The PDK used here is IHP SG13G2 with a modified .lib file: the timing, capacitance and power values were changed, while the .lef, .gds and wire RC files are unchanged. All results below are for the modified .lib, and differ from what the original PDK gives.

## src/rtl/frame_sequencer.sv

```systemverilog
// Pixel stream sequencer: tags each valid pixel with its frame position and
// line/frame strobes, and issues a post-frame flush strobe to the filter datapath.
module frame_sequencer #(
  parameter int unsigned WIDTH        = 800,
  parameter int unsigned HEIGHT       = 600,
  parameter int unsigned WIN          = 4,
  parameter int unsigned FLUSH_CYCLES = 8
) (
  input  logic        clock,
  input  logic        reset,
  input  logic        valid,
  input  logic [7:0]  din,
  input  logic        resync,
  output logic [7:0]  dout,
  output logic        dvalid,
  output logic [9:0]  x,
  output logic [9:0]  y,
  output logic        sof,
  output logic        eof,
  output logic        sol,
  output logic        eol,
  output logic        border,
  output logic        flush,
  output logic        busy,
  output logic [15:0] frame_cnt
);

  typedef enum logic [1:0] {IDLE, ACTIVE, FLUSH} state_t;

  localparam logic [9:0]  LAST_COL   = 10'(WIDTH - 1);
  localparam logic [9:0]  LAST_ROW   = 10'(HEIGHT - 1);
  localparam logic [9:0]  BORDER_LIM = 10'(WIN - 1);
  localparam logic [15:0] FLUSH_INIT = 16'(FLUSH_CYCLES - 1);

  state_t      state;
  logic [9:0]  col;
  logic [9:0]  row;
  logic [15:0] flush_left;
  logic        at_eol;
  logic        at_eof;

  always_comb begin
    at_eol = (col == LAST_COL);
    at_eof = at_eol && (row == LAST_ROW);
  end

  always_ff @(posedge clock) begin
    if (reset) begin
      state      <= IDLE;
      col        <= '0;
      row        <= '0;
      flush_left <= '0;
      dout       <= '0;
      dvalid     <= 1'b0;
      x          <= '0;
      y          <= '0;
      sof        <= 1'b0;
      eof        <= 1'b0;
      sol        <= 1'b0;
      eol        <= 1'b0;
      border     <= 1'b0;
      flush      <= 1'b0;
      busy       <= 1'b0;
      frame_cnt  <= '0;
    end else begin
      dvalid <= 1'b0;
      sof    <= 1'b0;
      eof    <= 1'b0;
      sol    <= 1'b0;
      eol    <= 1'b0;
      border <= 1'b0;
      if (resync) begin
        state      <= IDLE;
        col        <= '0;
        row        <= '0;
        flush_left <= '0;
        flush      <= 1'b0;
        busy       <= 1'b0;
      end else if (valid) begin
        // Counters are already zero in IDLE/FLUSH, so the same path starts a frame
        // from either state and also aborts a running flush.
        dout   <= din;
        dvalid <= 1'b1;
        x      <= col;
        y      <= row;
        sof    <= (col == '0) && (row == '0);
        sol    <= (col == '0);
        eol    <= at_eol;
        eof    <= at_eof;
        border <= (col < BORDER_LIM) || (row < BORDER_LIM);
        busy   <= 1'b1;
        if (at_eof) begin
          col        <= '0;
          row        <= '0;
          frame_cnt  <= frame_cnt + 16'd1;
          state      <= FLUSH;
          flush      <= 1'b1;
          flush_left <= FLUSH_INIT;
        end else begin
          state <= ACTIVE;
          flush <= 1'b0;
          if (at_eol) begin
            col <= '0;
            row <= row + 10'd1;
          end else begin
            col <= col + 10'd1;
          end
        end
      end else if (state == FLUSH) begin
        if (flush_left == '0) begin
          flush <= 1'b0;
          busy  <= 1'b0;
          state <= IDLE;
        end else begin
          flush_left <= flush_left - 16'd1;
        end
      end
    end
  end

endmodule

```

## config.mk

```make
export PLATFORM = ihp-sg13g2
export DESIGN_NAME = frame_sequencer
export DESIGN_NICKNAME = d
export VERILOG_FILES = /design/src/rtl/frame_sequencer.sv
export SDC_FILE = /design/constraint.sdc
export NUM_CORES = 1
export LEC_CHECK = 0
export ABC_AREA = 1
export BUFFER_PORTS_ARGS = -buffer_cell sg13g2_buf_2
export CAP_MARGIN = 10
export CORE_AREA = 20 20 193 162
export CTS_BUF_LIST = sg13g2_buf_2 sg13g2_buf_4 sg13g2_buf_8
export CTS_CLUSTER_DIAMETER = 60
export DETAILED_ROUTE_END_ITERATION = 10
export DIE_AREA = 0 0 213 182
export LIB_FILES = /design/modified/sg13g2_stdcell_typ_1p20V_25C.lib
export PLACE_DENSITY_LB_ADDON = 0.3
export SLEW_MARGIN = 20
export SYNTH_ARGS = -nofsm -noshare
export SYNTH_HDL_FRONTEND = slang
export SYNTH_SLANG_ARGS = --single-unit
```

## constraint.sdc

```tcl
create_clock -name clock -period 1.8 [get_ports clock]
set_clock_uncertainty 0.15 [all_clocks]
set_input_delay 0.18 -clock clock [delete_from_list [all_inputs] [get_ports clock]]
set_output_delay 0.18 -clock clock [all_outputs]
set_load 0.02 [all_outputs]
```

## ihp-sg13g2_excerpts/config.mk

```make
# From ihp-sg13g2/config.mk (excerpt)
# A value set with ?= is a default, which the design's own settings replace.
export DONT_USE_CELLS += \
sg13g2_lgcp_1 \
sg13g2_sighold \
sg13g2_slgcp_1 \
sg13g2_dfrbp_2
export CORE_MARGIN ?= 17.5
export PLACE_DENSITY ?= 0.65
export MIN_ROUTING_LAYER    ?= Metal2
export MAX_ROUTING_LAYER    ?= Metal5
```

## ihp-sg13g2_excerpts/tech.lef

```lef
# From ihp-sg13g2/lef/sg13g2_tech.lef (excerpt)
LAYER Metal2
  TYPE ROUTING ;
  DIRECTION VERTICAL ;
  PITCH 0.48 ;
  WIDTH 0.20 ;
END Metal2
LAYER Metal3
  TYPE ROUTING ;
  DIRECTION HORIZONTAL ;
  PITCH 0.42 ;
  WIDTH 0.20 ;
END Metal3
LAYER Metal4
  TYPE ROUTING ;
  DIRECTION VERTICAL ;
  PITCH 0.48 ;
  WIDTH 0.20 ;
END Metal4
LAYER Metal5
  TYPE ROUTING ;
  DIRECTION HORIZONTAL ;
  PITCH 0.42 ;
  WIDTH 0.20 ;
END Metal5
# From ihp-sg13g2/lef/sg13g2_stdcell.lef (excerpt)
SITE CoreSite
  CLASS CORE ;
  SIZE 0.48 BY 3.78 ;
END CoreSite
```

## ihp-sg13g2_excerpts/setRC.tcl

```tcl
# From ihp-sg13g2/setRC.tcl (excerpt)
# Resistance in kohm and capacitance in pF, per um of wire. Final timing uses extracted values instead.
set_layer_rc -layer Metal2 -resistance 2.53519E-03 -capacitance 1.69121E-04
set_layer_rc -layer Metal3 -resistance 1.54329E-03 -capacitance 1.82832E-04
set_layer_rc -layer Metal4 -resistance 6.31424E-04 -capacitance 1.66454E-04
set_layer_rc -layer Metal5 -resistance 6.84051E-04 -capacitance 8.57431E-05
set_wire_rc -signal -resistance 2.07259E-03 -capacitance 1.73072E-04
set_wire_rc -clock -resistance 2.48603E-03 -capacitance 1.44812E-04
```

## ihp-sg13g2_excerpts/modified/cells.lib

```liberty
/* modified .lib (not the original values) */
/* Excerpt of the modified library that the flow read. It holds, for a selection of cell families,
   the type with the most instances after synthesis of run 1. It also covers part of the worst setup
   path after synthesis of run 1. Some of that path's arcs have their delay table, with only the
   index points near the path's slews and loads. Further tables are examples, with their first few
   index points only. Other cells, attributes and tables are omitted. */
/* /design/modified/sg13g2_stdcell_typ_1p20V_25C.lib (modified) */
library (sg13g2_stdcell_typ_1p20V_25C) {
  delay_model : table_lookup;
  capacitive_load_unit (1,pf);
  leakage_power_unit : "1pW";
  time_unit : "1ns";
  voltage_unit : "1V";
  nom_voltage : 1.2;
  power_lut_template (POWER_7x7ds1) {
    variable_1 : input_transition_time;
    variable_2 : total_output_net_capacitance;
  }
  lu_table_template (TIMING_DELAY_7x7ds1) {
    variable_1 : input_net_transition;
    variable_2 : total_output_net_capacitance;
  }
  power_lut_template (passive_POWER_7x1ds1) {
    variable_1 : input_transition_time;
  }
  cell (sg13g2_a21o_1) {
    area : 12.7008;
    cell_leakage_power : 273.852;
    pin (X) {
      direction : "output";
      function : "((A1*A2)+B1)";
      timing () {
        related_pin : "A1";
        timing_sense : positive_unate;
        timing_type : combinational;
        cell_rise (TIMING_DELAY_7x7ds1) {
          index_1 ("0.0186, 0.0966, 0.174");
          index_2 ("0.001, 0.0234, 0.039");
          values ( \
            "0.0662303, 0.124197, 0.160288", \
            "0.0956473, 0.153716, 0.18979", \
            "0.116495, 0.175485, 0.211586" \
          );
        }
      }
    }
    pin (A1) {
      direction : "input";
      capacitance : 0.002473;
      rise_capacitance : 0.00246608;
      fall_capacitance : 0.00247992;
    }
    pin (A2) {
      direction : "input";
      capacitance : 0.00255468;
      rise_capacitance : 0.00259476;
      fall_capacitance : 0.00251458;
    }
    pin (B1) {
      direction : "input";
      capacitance : 0.00239478;
      rise_capacitance : 0.00245332;
      fall_capacitance : 0.00233625;
    }
  }
  cell (sg13g2_and3_1) {
    area : 12.7008;
    cell_leakage_power : 159.862;
    pin (X) {
      direction : "output";
      function : "(A*B*C)";
      timing () {
        related_pin : "A";
        timing_sense : positive_unate;
        timing_type : combinational;
        cell_rise (TIMING_DELAY_7x7ds1) {
          index_1 ("0.0186, 0.0966, 0.174");
          index_2 ("0.001, 0.0234");
          values ( \
            "0.0530412, 0.0976497", \
            "0.071803, 0.116713", \
            "0.0854609, 0.131276" \
          );
        }
      }
    }
    pin (A) {
      direction : "input";
      capacitance : 0.00202858;
      rise_capacitance : 0.00202288;
      fall_capacitance : 0.00203426;
    }
    pin (B) {
      direction : "input";
      capacitance : 0.00201153;
      rise_capacitance : 0.00204522;
      fall_capacitance : 0.00197783;
    }
    pin (C) {
      direction : "input";
      capacitance : 0.00201798;
      rise_capacitance : 0.00206129;
      fall_capacitance : 0.00197468;
    }
  }
  cell (sg13g2_buf_1) {
    area : 7.2576;
    cell_leakage_power : 175.404;
    pin (X) {
      direction : "output";
      function : "A";
      timing () {
        related_pin : "A";
        timing_sense : positive_unate;
        timing_type : combinational;
        cell_rise (TIMING_DELAY_7x7ds1) {
          index_1 ("0.0186, 0.0966, 0.174");
          index_2 ("0.001, 0.0234, 0.039");
          values ( \
            "0.0382697, 0.0887925, 0.122346", \
            "0.0638902, 0.114906, 0.148514", \
            "0.0799168, 0.1315, 0.165044" \
          );
        }
      }
    }
    pin (A) {
      direction : "input";
      capacitance : 0.00269343;
      rise_capacitance : 0.00272835;
      fall_capacitance : 0.00265852;
    }
  }
  cell (sg13g2_dfrbpq_1) {
    area : 48.9888;
    cell_leakage_power : 500.306;
    pin (Q) {
      direction : "output";
      function : "IQ";
      timing () {
        related_pin : "CLK";
        timing_sense : non_unate;
        timing_type : rising_edge;
        cell_rise (TIMING_DELAY_7x7ds1) {
          index_1 ("0.0186, 0.0966, 0.174");
          index_2 ("0.001, 0.0234");
          values ( \
            "0.0797191, 0.112994", \
            "0.0988803, 0.132448", \
            "0.111972, 0.145478" \
          );
        }
      }
    }
    pin (CLK) {
      direction : "input";
      capacitance : 0.00249271;
      rise_capacitance : 0.00267242;
      fall_capacitance : 0.00228306;
      internal_power () {
        rise_power (passive_POWER_7x1ds1) {
          index_1 ("0.0186, 0.0966, 0.174");
          values ( \
            "0.00729089, 0.00703593, 0.00705335" \
          );
        }
      }
    }
    pin (D) {
      direction : "input";
      capacitance : 0.00127766;
      rise_capacitance : 0.00126858;
      fall_capacitance : 0.00128675;
    }
    pin (RESET_B) {
      direction : "input";
      capacitance : 0.00457799;
      rise_capacitance : 0.00458693;
      fall_capacitance : 0.00457054;
    }
    ff (IQ,IQN) {
      clear : "RESET_B'";
      clocked_on : "CLK";
      next_state : "D";
    }
  }
  cell (sg13g2_inv_1) {
    area : 5.4432;
    cell_leakage_power : 59.223;
    pin (Y) {
      direction : "output";
      function : "!(A)";
      timing () {
        related_pin : "A";
        timing_sense : negative_unate;
        timing_type : combinational;
        cell_rise (TIMING_DELAY_7x7ds1) {
          index_1 ("0.0186, 0.0966, 0.174");
          index_2 ("0.001, 0.0234");
          values ( \
            "0.0106936, 0.0441464", \
            "0.0207134, 0.0662371", \
            "0.0257188, 0.0837356" \
          );
        }
      }
      internal_power () {
        related_pin : "A";
        rise_power (POWER_7x7ds1) {
          index_1 ("0.0186, 0.0966, 0.174");
          index_2 ("0.001, 0.0234");
          values ( \
            "0.000956573, 0.00123009", \
            "0.00095629, 0.00107784", \
            "0.00107188, 0.00104274" \
          );
        }
      }
    }
    pin (A) {
      direction : "input";
      capacitance : 0.00286745;
      rise_capacitance : 0.0029192;
      fall_capacitance : 0.00281571;
    }
  }
  cell (sg13g2_inv_2) {
    area : 7.2576;
    pin (Y) {
      direction : "output";
      function : "!(A)";
      timing () {
        related_pin : "A";
        timing_sense : negative_unate;
        timing_type : combinational;
        cell_rise (TIMING_DELAY_7x7ds1) {
          index_1 ("0.0966, 0.174");
          index_2 ("0.001, 0.0468");
          values ( \
            "0.017505, 0.0658923", \
            "0.0214898, 0.0832546" \
          );
        }
      }
    }
    pin (A) {
      direction : "input";
      capacitance : 0.00567488;
      rise_capacitance : 0.0057764;
      fall_capacitance : 0.00557335;
    }
  }
  cell (sg13g2_inv_4) {
    area : 10.8864;
    pin (Y) {
      direction : "output";
      function : "!(A)";
      timing () {
        related_pin : "A";
        timing_sense : negative_unate;
        timing_type : combinational;
        cell_fall (TIMING_DELAY_7x7ds1) {
          index_1 ("0.0186, 0.0966, 0.174");
          index_2 ("0.001, 0.0936, 0.156");
          values ( \
            "0.00845759, 0.0374994, 0.0556104", \
            "0.0166298, 0.061192, 0.0808943", \
            "0.0207656, 0.078846, 0.102111" \
          );
        }
      }
    }
    pin (A) {
      direction : "input";
      capacitance : 0.0112211;
      rise_capacitance : 0.0114223;
      fall_capacitance : 0.0110198;
    }
  }
  cell (sg13g2_nand2_1) {
    area : 7.2576;
    cell_leakage_power : 76.3709;
    pin (Y) {
      direction : "output";
      function : "!(A*B)";
    }
    pin (A) {
      direction : "input";
      capacitance : 0.00328996;
      rise_capacitance : 0.00333751;
      fall_capacitance : 0.00324241;
    }
    pin (B) {
      direction : "input";
      capacitance : 0.00339506;
      rise_capacitance : 0.00352947;
      fall_capacitance : 0.00326063;
    }
  }
  cell (sg13g2_nand2b_1) {
    area : 9.072;
    pin (Y) {
      direction : "output";
      function : "!(!A_N*B)";
      timing () {
        related_pin : "B";
        timing_sense : negative_unate;
        timing_type : combinational;
        cell_fall (TIMING_DELAY_7x7ds1) {
          index_1 ("0.0186, 0.0966");
          index_2 ("0.001, 0.0234");
          values ( \
            "0.0264988, 0.0927542", \
            "0.0428184, 0.117576" \
          );
        }
      }
    }
    pin (A_N) {
      direction : "input";
      capacitance : 0.00255609;
      rise_capacitance : 0.00259019;
      fall_capacitance : 0.00252198;
    }
    pin (B) {
      direction : "input";
      capacitance : 0.00344892;
      rise_capacitance : 0.00358383;
      fall_capacitance : 0.00331403;
    }
  }
  cell (sg13g2_nor2_1) {
    area : 7.2576;
    cell_leakage_power : 110.288;
    pin (Y) {
      direction : "output";
      function : "!(A+B)";
    }
    pin (A) {
      direction : "input";
      capacitance : 0.00343597;
      rise_capacitance : 0.00340376;
      fall_capacitance : 0.00346817;
    }
    pin (B) {
      direction : "input";
      capacitance : 0.00329854;
      rise_capacitance : 0.00338183;
      fall_capacitance : 0.00321523;
    }
  }
  cell (sg13g2_nor2_2) {
    area : 10.8864;
    pin (Y) {
      direction : "output";
      function : "!(A+B)";
      timing () {
        related_pin : "A";
        timing_sense : negative_unate;
        timing_type : combinational;
        cell_rise (TIMING_DELAY_7x7ds1) {
          index_1 ("0.0186, 0.0966");
          index_2 ("0.001, 0.0234, 0.039");
          values ( \
            "0.036637, 0.0987688, 0.140951", \
            "0.0583371, 0.127315, 0.170237" \
          );
        }
      }
      timing () {
        related_pin : "B";
        timing_sense : negative_unate;
        timing_type : combinational;
        cell_rise (TIMING_DELAY_7x7ds1) {
          index_1 ("0.0186, 0.0966");
          index_2 ("0.001, 0.0234");
          values ( \
            "0.0288866, 0.092365", \
            "0.047974, 0.123915" \
          );
        }
      }
    }
    pin (A) {
      direction : "input";
      capacitance : 0.00655775;
      rise_capacitance : 0.00650609;
      fall_capacitance : 0.00660942;
    }
    pin (B) {
      direction : "input";
      capacitance : 0.00633288;
      rise_capacitance : 0.00649877;
      fall_capacitance : 0.00616699;
    }
  }
  cell (sg13g2_o21ai_1) {
    area : 9.072;
    cell_leakage_power : 139.304;
    pin (Y) {
      direction : "output";
      function : "!((A1+A2)*B1)";
      timing () {
        related_pin : "A1";
        timing_sense : negative_unate;
        timing_type : combinational;
        cell_rise (TIMING_DELAY_7x7ds1) {
          index_1 ("0.0186, 0.0966, 0.174");
          index_2 ("0.001, 0.0234");
          values ( \
            "0.0340892, 0.11405", \
            "0.0486276, 0.130576", \
            "0.0580808, 0.14472" \
          );
        }
      }
      internal_power () {
        related_pin : "B1";
        rise_power (POWER_7x7ds1) {
          index_1 ("0.0186, 0.0966, 0.174");
          index_2 ("0.001, 0.0234");
          values ( \
            "0.00127734, 0.0016647", \
            "0.00116167, 0.00148667", \
            "0.0012735, 0.00137757" \
          );
        }
      }
    }
    pin (A1) {
      direction : "input";
      capacitance : 0.00343898;
      rise_capacitance : 0.00353346;
      fall_capacitance : 0.0033445;
    }
    pin (A2) {
      direction : "input";
      capacitance : 0.00340741;
      rise_capacitance : 0.00359809;
      fall_capacitance : 0.00321673;
    }
    pin (B1) {
      direction : "input";
      capacitance : 0.00327382;
      rise_capacitance : 0.00336561;
      fall_capacitance : 0.00318203;
    }
  }
  cell (sg13g2_or2_1) {
    area : 9.072;
    cell_leakage_power : 152.81;
    pin (X) {
      direction : "output";
      function : "(A+B)";
      timing () {
        related_pin : "A";
        timing_sense : positive_unate;
        timing_type : combinational;
        cell_rise (TIMING_DELAY_7x7ds1) {
          index_1 ("0.0186, 0.0966, 0.174");
          index_2 ("0.001, 0.0234, 0.039");
          values ( \
            "0.040584, 0.0880855, 0.119357", \
            "0.0673419, 0.11522, 0.14653", \
            "0.0845978, 0.133102, 0.164382" \
          );
        }
      }
    }
    pin (A) {
      direction : "input";
      capacitance : 0.00288844;
      rise_capacitance : 0.00287738;
      fall_capacitance : 0.00289948;
    }
    pin (B) {
      direction : "input";
      capacitance : 0.00268763;
      rise_capacitance : 0.00274828;
      fall_capacitance : 0.00262697;
    }
  }
  cell (sg13g2_tiehi) {
    area : 7.2576;
    cell_leakage_power : 59.2274;
    pin (L_HI) {
      direction : "output";
      function : "1";
    }
  }
  cell (sg13g2_xnor2_1) {
    area : 14.5152;
    cell_leakage_power : 237.616;
    pin (Y) {
      direction : "output";
      function : "!(A^B)";
      timing () {
        related_pin : "A";
        timing_sense : non_unate;
        timing_type : combinational;
        cell_rise (TIMING_DELAY_7x7ds1) {
          index_1 ("0.0186, 0.0966, 0.174");
          index_2 ("0.001, 0.0234, 0.039");
          values ( \
            "0.0451488, 0.154724, 0.229368", \
            "0.0680084, 0.181424, 0.25637", \
            "0.0822092, 0.204485, 0.280078" \
          );
        }
      }
    }
    pin (A) {
      direction : "input";
      capacitance : 0.00489096;
      rise_capacitance : 0.00491983;
      fall_capacitance : 0.00486208;
    }
    pin (B) {
      direction : "input";
      capacitance : 0.00442683;
      rise_capacitance : 0.00444536;
      fall_capacitance : 0.0044083;
    }
  }
}
```

The following results are with the modified .lib, not the original.
== Use of the excerpt's cells after synthesis of run 1 ==
{| class="wikitable"
|+ Cells by type
! cell !! count !! area (um^2)
|-
| inv_1 || 153 || 832.8
|-
| dfrbpq_1 || 89 || 4360.0
|-
| nand2_1 || 70 || 508.0
|-
| o21ai_1 || 66 || 598.8
|-
| nand2b_1 || 32 || 290.3
|-
| nor2_1 || 27 || 196.0
|-
| a21o_1 || 18 || 228.6
|-
| buf_1 || 15 || 108.9
|-
| and3_1 || 7 || 88.9
|-
| nor2_2 || 4 || 43.5
|-
| xnor2_1 || 3 || 43.5
|-
| inv_2 || 3 || 21.8
|-
| inv_4 || 2 || 21.8
|-
| or2_1 || 1 || 9.1
|-
| tiehi || 1 || 7.3
|-
| other types (12) || 89 || 878.1
|-
| all cells || 580 || 8237.3
|}

== Cell delays on the worst setup path before layout of run 1 ==
OpenSTA, ideal clock, no wires.

* Path kind: register to register
* Launch clock arrival: 0.0000 ns

{| class="wikitable"
|+ Arcs
! cell !! arc !! transitions !! slew at the input (ns) !! output load (pF) !! arc delay (ns) !! arrival at the output (ns)
|-
| dfrbpq_1 || CLK -> Q || rise -> rise || 0.0000 || 0.0148 || 0.0956 || 0.0956
|-
| inv_4 || A -> Y || rise -> fall || 0.0357 || 0.0199 || 0.0169 || 0.1124
|-
| nor2_2 || A -> Y || fall -> rise || 0.0126 || 0.0098 || 0.0592 || 0.1716
|-
| nand2_2 || A -> Y || rise -> fall || 0.0532 || 0.0126 || 0.0454 || 0.2170
|-
| nor2_2 || B -> Y || fall -> rise || 0.0383 || 0.0100 || 0.0604 || 0.2774
|-
| nand3_1 || A -> Y || rise -> fall || 0.0575 || 0.0153 || 0.1033 || 0.3807
|-
| inv_2 || A -> Y || fall -> rise || 0.1055 || 0.0066 || 0.0241 || 0.4048
|-
| nand4_1 || A -> Y || rise -> fall || 0.0192 || 0.0153 || 0.1201 || 0.5249
|-
| inv_2 || A -> Y || fall -> rise || 0.1396 || 0.0100 || 0.0306 || 0.5556
|-
| nand4_1 || A -> Y || rise -> fall || 0.0250 || 0.0155 || 0.1228 || 0.6784
|-
| inv_1 || A -> Y || fall -> rise || 0.1430 || 0.0100 || 0.0449 || 0.7233
|-
| nand3_1 || A -> Y || rise -> fall || 0.0365 || 0.0078 || 0.0644 || 0.7877
|-
| nand2b_1 || A_N -> Y || fall -> fall || 0.0687 || 0.0095 || 0.0841 || 0.8718
|-
| nand2b_2 || B -> Y || fall -> rise || 0.0509 || 0.0036 || 0.0225 || 0.8943
|-
| nand2b_1 || B -> Y || rise -> fall || 0.0190 || 0.0028 || 0.0320 || 0.9263
|-
| inv_1 || A -> Y || fall -> rise || 0.0228 || 0.0013 || 0.0116 || 0.9379
|}

* Data arrival time: 0.9379 ns
* Required time: 1.5931 ns
* Setup slack: 0.6552 ns

The following results are with the modified .lib, not the original.
==> impl_summary.txt, run 1 <==
----------------------------------------------------
[Clock tree]
  Count of buffers added by post-CTS timing repair for setup ... 0
  Largest buffer count on any clock path ... 2
  Clock transition at the register clock pins on the worst setup and hold paths after CTS ... 0.02 ns
  Resize count post-CTS ... 0
  CTS Sinks ... 89
  H-Tree Depth ... 4
  Hold Buf Count CTS ... 9
  Root buffer selected by CTS ... sg13g2_buf_8
  TritonCTS clock tree ... built
  Total clock buffers created by CTS ... 17
  Insertion delay to the later sink of the worst-skew pair ... 0.18 ns

[STA]
  Final number of setup-violating endpoints ... 0
  Final worst path period share ... 0.752
  Min Clock Period, post-route ... 1.35 ns
  Headroom to the max-slew limit ... 0.907
  Final Hold Vio Count ... 0
  Peak clock frequency supported by timing ... 739 MHz
  Pins over their fanout limit ... 1
  Slew at the pin closest to its max-slew limit ... 0.233 ns
  Final WS setup ... 0.447 ns
  RSZ-0062 raised after global routing ... false
  Final total negative setup slack ... 0 ns
  Slew Limit Fails ... 0

[Global routing]
  Initial antenna violation count ... 0
  Via count of the first global-routing pass ... 3924
  Global Route Usage Sum ... 0.0525
  Aggregate global routing overflow ... 0
  Global-route wire length before repair ... 23.6 mm
  Pin count of the biggest net entering global routing ... 17

[Critical path]
  Max FO, Critical Path ... 5
  Startpoint types ... register
  Depth of the worst register-to-register path ... 15
  Type of destination of the critical path ... register
  Worst path arrival time ... 1.32 ns
  Category of the critical setup timing path ... register to register
  Required time reported for the critical path endpoint ... 1.77 ns

[Synth]
  Number of library cell types mapped by synthesis ... 27
  Mux share of post-synthesis cell area ... 0
  Xor/xnor share of the synthesized area ... 0.00529
  Main combinational cell family by area after synthesis ... simple AND/OR/NAND/NOR gates
  Compound-cell area share of the yosys netlist ... 0.107
  Seq cells post-synth ... 89
  Per-instance average area after synthesis ... 14.2 sq um
  Instance count of the mapped netlist ... 580
  Netlist area before placement ... 8240 sq um
  Sequential cell area fraction in the yosys report ... 0.529
  Warnings, synthesis ... 1
  Simple-gate share of the synthesized area ... 0.235
  Top flip-flop cell by instance count after synthesis ... sg13g2_dfrbpq_1

[Power]
  Sequential cell fraction of total power ... 0.604
  Leakage power figure ... 903 nW
  Switch share ... 0.208
  Internal power summed over all cells ... 2.38 mW
  Clock group share of total power ... 0.338
  Share of total power in combinational logic ... 0.058
  Net Sw Power ... 0.627 mW
  Power density over cell area ... 299 nW/um^2
  Maximum vdd ir drop ... 5.49 mV

[Drt]
  Routed len/inst ... 18.9 um
  Count of antenna-violating nets left after detailed routing ... 0
  First-pass detailed-route iteration total ... 4
  Number of DRC violations after detailed-routing iteration 0 ... 145
  Vias/cell ... 4.85
  WL final ... 14.6 mm
  Via count ... 3736
  DRC Markers ... 0

[Floorplan]
  Total number of placement rows ... 36
  I/O pins ... 64
  Full die area ... 38800 sq um
  Die Y ... 182 um
  Number of tap instances ... 0
  Initial Utilization ... 0.350
  DIE WIDTH ... 213 um
  Total core area ... 23500 sq um

[Final layout]
  Area added between synthesis and finish ... 22.3%
  Fraction of layout instances using a drive strength above 1 ... 0.121
  Layout net count ... 777
  Commonest non-fill, non-tap cell in the layout ... sg13g2_inv_1
  Number of antenna diodes ... 0
  Number of inserted filler cells in the final layout ... 1528
  Highest-count cells in the layout ignoring fill and taps ... sg13g2_inv_1 (160), sg13g2_dfrbpq_1 (89), sg13g2_tiehi (89), sg13g2_nand2_1 (70), sg13g2_o21ai_1 (66)
  Non-filler instance count after layout ... 770

[Place]
  Final weighted congestion in routability-driven placement ... 0.476
  Count of port buffers added during placement ... 63
  Post-placement worst setup slack ... 0.432 ns
  Placed Cells ... 737
  Detailed placement HPWL ... 11.5 mm

[Worst hold path]
  Worst Hold Path Cells ... 2
  Worst min-delay path category ... register to register

[Outcome]
  Result of the run ... finished, violations left
  Failing checks ... fanout limit

[Job]
  Count of maximum capacitance violations ... 0

----------------------------------------------------
final cells by class:
class	instances	area [sq um]	share of cell area
Sequential cell	89	4360	0.433
Timing Repair Buffer	95	887	0.0881
Clock buffer	17	401	0.0398
Clock inverter	7	38.1	0.00378
Tie cell	89	646	0.0641
Multi-Input combinational cell	315	2870	0.285
Inverter	158	876	0.0870
flip-flops by register name, summed over array words and instances (netlist names), 8 cells and up:
register	cells
col	10
dout	8
flush_left	16
frame_cnt	16
row	10
x	10
y	10
final timing paths:
check	start	end	slack, ns
worst max register to register	col[0]	frame_cnt[13]	0.45
worst max-delay path	col[0]	frame_cnt[13]	0.45
worst min-delay path	x[8]	x[8]	0.0001
worst min register to register	x[8]	x[8]	0.0001
cells by family (layout without fill, tap and decap cells):
group | count (synthesis) | count (layout)
xor gates and xnor gates | 3 | 3
and+or+nand+nor | 222 | 222
DFF | 89 | 89
AOI/OAI and AO/OA | 90 | 90
buffers and inverters | 175 | 277
other | 1 | 89
power groups by stage:
stage | Sequential [mW] | Clock (mW) | Combinational (mW)
after CTS | 1.82 | 1.07 | 0.175
after global placement | 1.83 | 0 | 0.165
final | 1.82 | 1.02 | 0.173
after detailed placement | 1.83 | 0 | 0.165
after floorplan | 1.85 | 0 | 0.0823
after global routing | 1.82 | 1.14 | 0.198
cell usage after synthesis (3+ instances only):
cell | number | area share
sg13g2_nand2_1 | 70 | 0.062
sg13g2_nand3_1 | 44 | 0.048
sg13g2_o21ai_1 | 66 | 0.073
sg13g2_dfrbpq_1 | 89 | 0.53
sg13g2_nand4_1 | 20 | 0.026
sg13g2_nand2b_1 | 32 | 0.035
sg13g2_xnor2_1 | 3 | 0.0053
sg13g2_a21o_1 | 18 | 0.028
sg13g2_and3_1 | 7 | 0.011
sg13g2_inv_1 | 153 | 0.10
sg13g2_nor2_2 | 4 | 0.0053
sg13g2_buf_1 | 15 | 0.013
sg13g2_inv_2 | 3 | 0.0026
sg13g2_and2_1 | 5 | 0.0055
sg13g2_nor2_1 | 27 | 0.024
sg13g2_a21oi_1 | 5 | 0.0055
sg13g2_nand3b_1 | 4 | 0.0062
worst max-delay path, cell delays in order (launching register included):
cell	delay [ns]
sg13g2_dfrbpq_1	0.10
sg13g2_inv_4	0.02
sg13g2_nor2_2	0.07
sg13g2_nand2_2	0.05
sg13g2_nor2_2	0.07
sg13g2_nand3_1	0.12
sg13g2_inv_2	0.03
sg13g2_nand4_1	0.15
sg13g2_inv_2	0.04
sg13g2_nand4_1	0.20
sg13g2_inv_1	0.06
sg13g2_nand3_1	0.08
sg13g2_nand2b_1	0.09
sg13g2_nand2b_2	0.02
sg13g2_nand2b_1	0.03
sg13g2_inv_1	0.01
per-stage QoR:
stage                     utilization  cell area [sq um]  hold slack (ns)  total power [mW]
after floorplan                     -               8880         -0.00624              1.93
after global placement          0.404               9490        -0.000395              2.00
after detailed placement        0.404               9490         -0.00137              2.00
after CTS                       0.428              10100          0.00270              3.06
after global routing            0.428              10100          0.00418              3.16
final                           0.428              10100         0.000120              3.01
per-layer routing:
metal   global-route usage  wire length (um)
Metal2               0.121              7700
Metal3              0.0915              6810
Metal5                   0                 0
Metal4                   0                56
No activity file was read; power rests on OpenSTA's default activity.
==> run 2: changes to the inputs <==
==> constraint.sdc (replaced) <==
create_clock -name clock -period 1.1 [get_ports clock]
set_clock_uncertainty 0.15 [all_clocks]
set_input_delay 0.11 -clock clock [delete_from_list [all_inputs] [get_ports clock]]
set_output_delay 0.11 -clock clock [all_outputs]
set_load 0.02 [all_outputs]
The following results are with the modified .lib, not the original.
==> impl_summary.txt, run 2 (same netlist as run 1, synthesis figures left out) <==
----------------------------------------------------
[Final layout]
  Commonest non-fill, non-tap cell in the layout ... sg13g2_inv_1
  Area added between synthesis and finish ... 33.8%
  Fraction of layout instances using a drive strength above 1 ... 0.169
  Highest-count cells in the layout ignoring fill and taps ... sg13g2_inv_1 (162), sg13g2_tiehi (89), sg13g2_dfrbpq_1 (86), sg13g2_buf_1 (84), sg13g2_buf_2 (73)
  Number of antenna diodes ... 0
  Sequential cell area ... 4370 sq um
  Final instance area ... 11000 sq um
  Registers with the most flip-flops ... flush_left x16, frame_cnt x16
  Area of the multi-input gates ... 2960 sq um
  Number of inserted filler cells in the final layout ... 1466
  Non-filler instance count after layout ... 862
  Layout net count ... 861

[STA]
  Final WS setup ... -0.0654 ns
  Pins over their fanout limit ... 1
  Final Hold Vio Count ... 0
  RSZ-0062 raised after global routing ... true
  Slew at the pin closest to its max-slew limit ... 0.188 ns
  Final worst path period share ... 1.06
  Final number of setup-violating endpoints ... 29
  Peak clock frequency supported by timing ... 858 MHz
  Min Clock Period, post-route ... 1.17 ns
  Final total negative setup slack ... -0.750 ns
  Slew Limit Fails ... 0
  Headroom to the max-slew limit ... 0.925

[Critical path]
  Required time reported for the critical path endpoint ... 1.07 ns
  Worst path arrival time ... 1.14 ns
  Type of destination of the critical path ... register
  CP max stage cell ... sg13g2_nand3_1
  Max FO, Critical Path ... 4
  Cell mode on critical path ... sg13g2_nor2_2
  Startpoint types ... register
  Worst path bufs/invs ... 5
  Reg2Reg Launch Point ... col[0]
  Category of the critical setup timing path ... register to register
  CP max stage delay ... 0.12 ns
  Register-to-register setup slack ... -0.07 ns
  Ordered cell list for the critical path ... inv_4, nor2_2, nand2_2, nor2_2, nand3_1, inv_2, nand4_1, inv_2, nand4_1, buf_4, nor2_2, nand3_1, nand2b_1, nand2b_1, inv_1
  Depth of the worst register-to-register path ... 15
  Kind of cell adding the most delay to the critical path ... simple AND/OR/NAND/NOR gates
  RR Endpoint ... frame_cnt[7]

[Power]
  Sequential cell fraction of total power ... 0.591
  Clock group share of total power ... 0.347
  Power density over cell area ... 457 nW/um^2
  Switch share ... 0.219
  Leakage power figure ... 868 nW
  Maximum vdd ir drop ... 18.1 mV
  Internal power summed over all cells ... 3.93 mW
  Share of total power in combinational logic ... 0.061
  Net Sw Power ... 1.10 mW

[Place]
  Placed Cells ... 778
  Detailed placement HPWL ... 12.1 mm
  Count of port buffers added during placement ... 63
  Post-place instance area ... 9900 sq um
  Final weighted congestion in routability-driven placement ... 0.476
  Post-placement worst setup slack ... -0.0426 ns

[Global routing]
  Global routing usage on Metal3 ... 0.0977
  Global Route Metal2 Usage ... 0.138
  Aggregate global routing overflow ... 0
  Global-route wire length before repair ... 25.8 mm
  Global-route layer with the greatest usage ... Metal2
  Pin count of the biggest net entering global routing ... 17
  Via count of the first global-routing pass ... 4252
  Initial antenna violation count ... 0
  GRT Metal4 Usage ... 0
  Global Route Usage Sum ... 0.0579

[Floorplan]
  Number of tap instances ... 0
  Full die area ... 38800 sq um
  I/O pins ... 64
  Die Y ... 182 um
  Initial Utilization ... 0.350
  Total number of placement rows ... 36
  DIE WIDTH ... 213 um
  Total core area ... 23500 sq um

[Worst hold path]
  HP Start ... state[0]
  Worst Hold Path Cells ... 2
  Sink of the worst hold path ... state[0]
  Worst min-delay path category ... register to register

[Clock tree]
  Largest buffer count on any clock path ... 2
  Insertion delay to the later sink of the worst-skew pair ... 0.19 ns
  Total clock buffers created by CTS ... 17
  CTS Sinks ... 89
  TritonCTS clock tree ... built
  H-Tree Depth ... 4
  Clock transition at the register clock pins on the worst setup and hold paths after CTS ... 0.02 ns
  Root buffer selected by CTS ... sg13g2_buf_8

[Outcome]
  Result of the run ... finished, violations left
  Failing checks ... fanout limit, setup timing

[Job]
  Count of maximum capacitance violations ... 0

[Drt]
  Count of antenna-violating nets left after detailed routing ... 0
  Routed len/inst ... 18.8 um
  WL final ... 16.2 mm
  DRC Markers ... 0
  Vias/cell ... 4.79
  Number of DRC violations after detailed-routing iteration 0 ... 181
  First-pass detailed-route iteration total ... 4
  Via count ... 4129

----------------------------------------------------
==> run 2: cell type report <==
class	instances	share of cell area
tie	89	0.0586
clock buffer	17	0.0364
multi-input combinational	315	0.269
timing repair buffer	179	0.152
clock inverter	15	0.00741
inverter	158	0.0808
sequential	89	0.396
==> run 2: how the worst max path moves through the flow <==
stage / endpoint / start / cells past startpoint / slack (ns)
after floorplan: frame_cnt[13] / col[0] / 15 / -0.04
after CTS: frame_cnt[13] / col[1] / 16 / -0.009
final: frame_cnt[7] / col[0] / 15 / -0.07
after global routing: flush_left[11] / flush_left[1] / 14 / -0.16
after global placement: frame_cnt[15] / col[0] / 16 / -0.01
after detailed placement: frame_cnt[3] / col[0] / 14 / -0.04
==> run 2: metrics by stage <==
step           utilization  hold WS, ns  power, mW
4_1_cts              0.464      0.00490       5.11
3_5_place_dp         0.421     0.000478       3.28
5_1_grt              0.469       0.0115       5.28
2_1_floorplan            -     -0.00624       3.16
3_3_place_gp         0.421     -0.00167       3.28
6_report             0.469      0.00400       5.03
==> run 2: timing repair <==
action                                 in CTS  in global routing
setup endpoints to repair                  13                 44
endpoints found under the hold margin      16                  0
hold buffers                               12                  0
setup buffers                              41                 13
resized for setup                           8                 37
pin swaps                                   9                 17
==> run 2: per-layer routing <==
metal	vias up	wire length (um)
Metal1	2328	-
Metal4	0	185
Metal2	1761	8740
Metal5	-	0
Metal3	40	7290
==> run 2: tightest hold or removal path: stages, from the launching register on <==
cell and delay (ns):
sg13g2_dfrbpq_1 0.09, sg13g2_o21ai_1 0.04, sg13g2_inv_1 0.01
==> run 2: power by group through the flow <==
stage               Combinational [mW]  Sequential [mW]  Clock, mW
global placement                 0.287             3.00          0
detailed placement               0.287             3.00          0
finish                           0.309             2.98       1.75
CTS                              0.309             2.98       1.82
floorplan                        0.135             3.03          0
global route                     0.350             2.98       1.95
==> run 3: changes to the inputs <==
--- a/config.mk
+++ b/config.mk
@@ -13,9 +13,11 @@
 export CTS_CLUSTER_DIAMETER = 60
 export DETAILED_ROUTE_END_ITERATION = 10
 export DIE_AREA = 0 0 213 182
+export HOLD_SLACK_MARGIN = 0.1
 export LIB_FILES = /design/modified/sg13g2_stdcell_typ_1p20V_25C.lib
 export PLACE_DENSITY_LB_ADDON = 0.3
 export SLEW_MARGIN = 20
 export SYNTH_ARGS = -nofsm -noshare
 export SYNTH_HDL_FRONTEND = slang
 export SYNTH_SLANG_ARGS = --single-unit
+export TNS_END_PERCENT = 10
The following results are with the modified .lib, not the original.
==> impl_summary.txt, run 3 (same netlist as run 1, synthesis figures left out) <==
----------------------------------------------------
[Power]
  Net Sw Power ... 1.09 mW
  Power density over cell area ... 416 nW/um^2
  Total power draw ... 5.07 mW
  Switch share ... 0.215
  Sequential cell fraction of total power ... 0.586
  Share of total power in combinational logic ... 0.077
  Leakage power figure ... 836 nW
  Clock group share of total power ... 0.337
  Maximum vdd ir drop ... 14.4 mV
  Internal power summed over all cells ... 3.98 mW

[Critical path]
  Depth of the worst register-to-register path ... 15
  Category of the critical setup timing path ... register to register
  Startpoint types ... register
  Worst path arrival time ... 1.12 ns
  Type of destination of the critical path ... register
  Required time reported for the critical path endpoint ... 1.08 ns
  Max FO, Critical Path ... 4

[STA]
  Headroom to the max-slew limit ... 0.897
  Final number of setup-violating endpoints ... 6
  Final WS setup ... -0.0421 ns
  Slew at the pin closest to its max-slew limit ... 0.258 ns
  Peak clock frequency supported by timing ... 876 MHz
  Slew Limit Fails ... 0
  Final Hold Vio Count ... 0
  Pins over their fanout limit ... 1
  Final worst path period share ... 1.04
  RSZ-0062 raised after global routing ... true
  Min Clock Period, post-route ... 1.14 ns

[Place]
  Count of port buffers added during placement ... 63
  Detailed placement HPWL ... 11.9 mm
  Final weighted congestion in routability-driven placement ... 0.477
  Post-placement worst setup slack ... -0.0314 ns

[Worst hold path]
  Worst min-delay path category ... register to register
  Worst Hold Path Cells ... 4

[Drt]
  Number of DRC violations after detailed-routing iteration 0 ... 127
  First-pass detailed-route iteration total ... 4
  Metal3 WL ... 7.67 mm
  Vias/cell ... 4.64
  Count of antenna-violating nets left after detailed routing ... 0
  Routed len/inst ... 18.4 um
  DR WL Metal4 ... 30 um
  Via count ... 4259
  Metal2 routed wirelength after detailed routing ... 9.13 mm
  Top layer used by detailed routing ... Metal4
  WL final ... 16.8 mm
  DRC Markers ... 0

[Final layout]
  Number of antenna diodes ... 0
  Area added between synthesis and finish ... 48.0%
  Layout net count ... 924
  Fraction of layout instances using a drive strength above 1 ... 0.134
  Registers with the most flip-flops ... flush_left x16, frame_cnt x16
  Share of the core filled with cells in the final layout ... 0.519
  Highest-count cells in the layout ignoring fill and taps ... sg13g2_inv_1 (158), sg13g2_dlygate4sd3_1 (105), sg13g2_tiehi (89), sg13g2_dfrbpq_1 (87), sg13g2_buf_2 (69)
  Commonest non-fill, non-tap cell in the layout ... sg13g2_inv_1

[Floorplan]
  Number of tap instances ... 0
  I/O pins ... 64
  DIE WIDTH ... 213 um
  Initial Utilization ... 0.350
  Full die area ... 38800 sq um
  Die Y ... 182 um
  Total number of placement rows ... 36
  Total core area ... 23500 sq um

[Clock tree]
  Total clock buffers created by CTS ... 17
  Clock transition at the register clock pins on the worst setup and hold paths after CTS ... 0.02 ns
  TritonCTS clock tree ... built
  Root buffer selected by CTS ... sg13g2_buf_8
  Largest buffer count on any clock path ... 2
  CTS Sinks ... 89
  H-Tree Depth ... 4
  Insertion delay to the later sink of the worst-skew pair ... 0.18 ns

[Global routing]
  Global-route wire length before repair ... 26.2 mm
  Pin count of the biggest net entering global routing ... 17
  Aggregate global routing overflow ... 0
  Via count of the first global-routing pass ... 4414
  Initial antenna violation count ... 0
  Global Route Usage Sum ... 0.0584

[Outcome]
  Failing checks ... fanout limit, setup timing
  Result of the run ... finished, violations left

[Job]
  Count of maximum capacitance violations ... 0

----------------------------------------------------
run 3: per-layer routing:
metal | global-route usage | vias to the layer above
Metal5 | 0 | -
Metal4 | 0 | 0
Metal3 | 0.101 | 10
Metal2 | 0.136 | 1804
Metal1 | - | 2445
run 3: worst paths after layout:
kind / from / to / slack, ns
worst max-delay path: col[1] / frame_cnt[7] / -0.04
worst min-delay path: frame_cnt[2] / frame_cnt[3] / 0.08
worst max register to register: col[1] / frame_cnt[7] / -0.04
worst min register to register: frame_cnt[2] / frame_cnt[3] / 0.08
run 3: timing repair:
action | in CTS | in global routing
setup buffers | 3 | 6
hold endpoints to repair | 89 | 29
endpoints found under the setup margin | 20 | 46
hold buffers | 97 | 8
pin swaps | 1 | 5
resized for setup | 6 | 14
run 3: critical path: stages, from the launching register on:
cell,delay (ns)
sg13g2_dfrbpq_2,0.09
sg13g2_inv_4,0.01
sg13g2_nor2_2,0.06
sg13g2_nand2_2,0.04
sg13g2_nor2_2,0.05
sg13g2_nand3_1,0.11
sg13g2_inv_2,0.03
sg13g2_nand4_1,0.10
sg13g2_inv_2,0.03
sg13g2_nand4_1,0.06
sg13g2_buf_4,0.08
sg13g2_nor2_2,0.10
sg13g2_nand3_1,0.08
sg13g2_nand2b_1,0.04
sg13g2_nand2b_1,0.04
sg13g2_inv_1,0.01
run 3: power by group through the flow:
stage / clock (mW) / combinational (mW) / sequential [mW]
after floorplan: 0 / 0.135 / 3.03
after global placement: 0 / 0.289 / 3.00
after detailed placement: 0 / 0.290 / 3.00
after CTS: 1.77 / 0.383 / 2.97
after global routing: 1.89 / 0.433 / 2.98
final: 1.71 / 0.391 / 2.97
run 3: metrics by stage:
step | TNS [ns] | instance area [sq um] | instances | hold WS [ns]
after floorplan | -0.155 | 8880 | 668 | -0.00624
after global placement | -0.0638 | 9920 | 780 | -0.000252
after detailed placement | -0.193 | 9920 | 780 | -0.00193
after CTS | -0.00469 | 12000 | 904 | -0.0294
after global routing | -2.65 | 12200 | 917 | 0.0929
final | -0.0854 | 12200 | 917 | 0.0756
run 3: layout make-up:
type | instances | area (sq um)
Fill cell | 1415 | 11300
Sequential cell | 89 | 4360
Timing Repair Buffer | 242 | 2960
Multi-Input combinational cell | 315 | 2900
Inverter | 158 | 880
Tie cell | 89 | 646
Clock buffer | 17 | 401
Clock inverter | 7 | 38.1
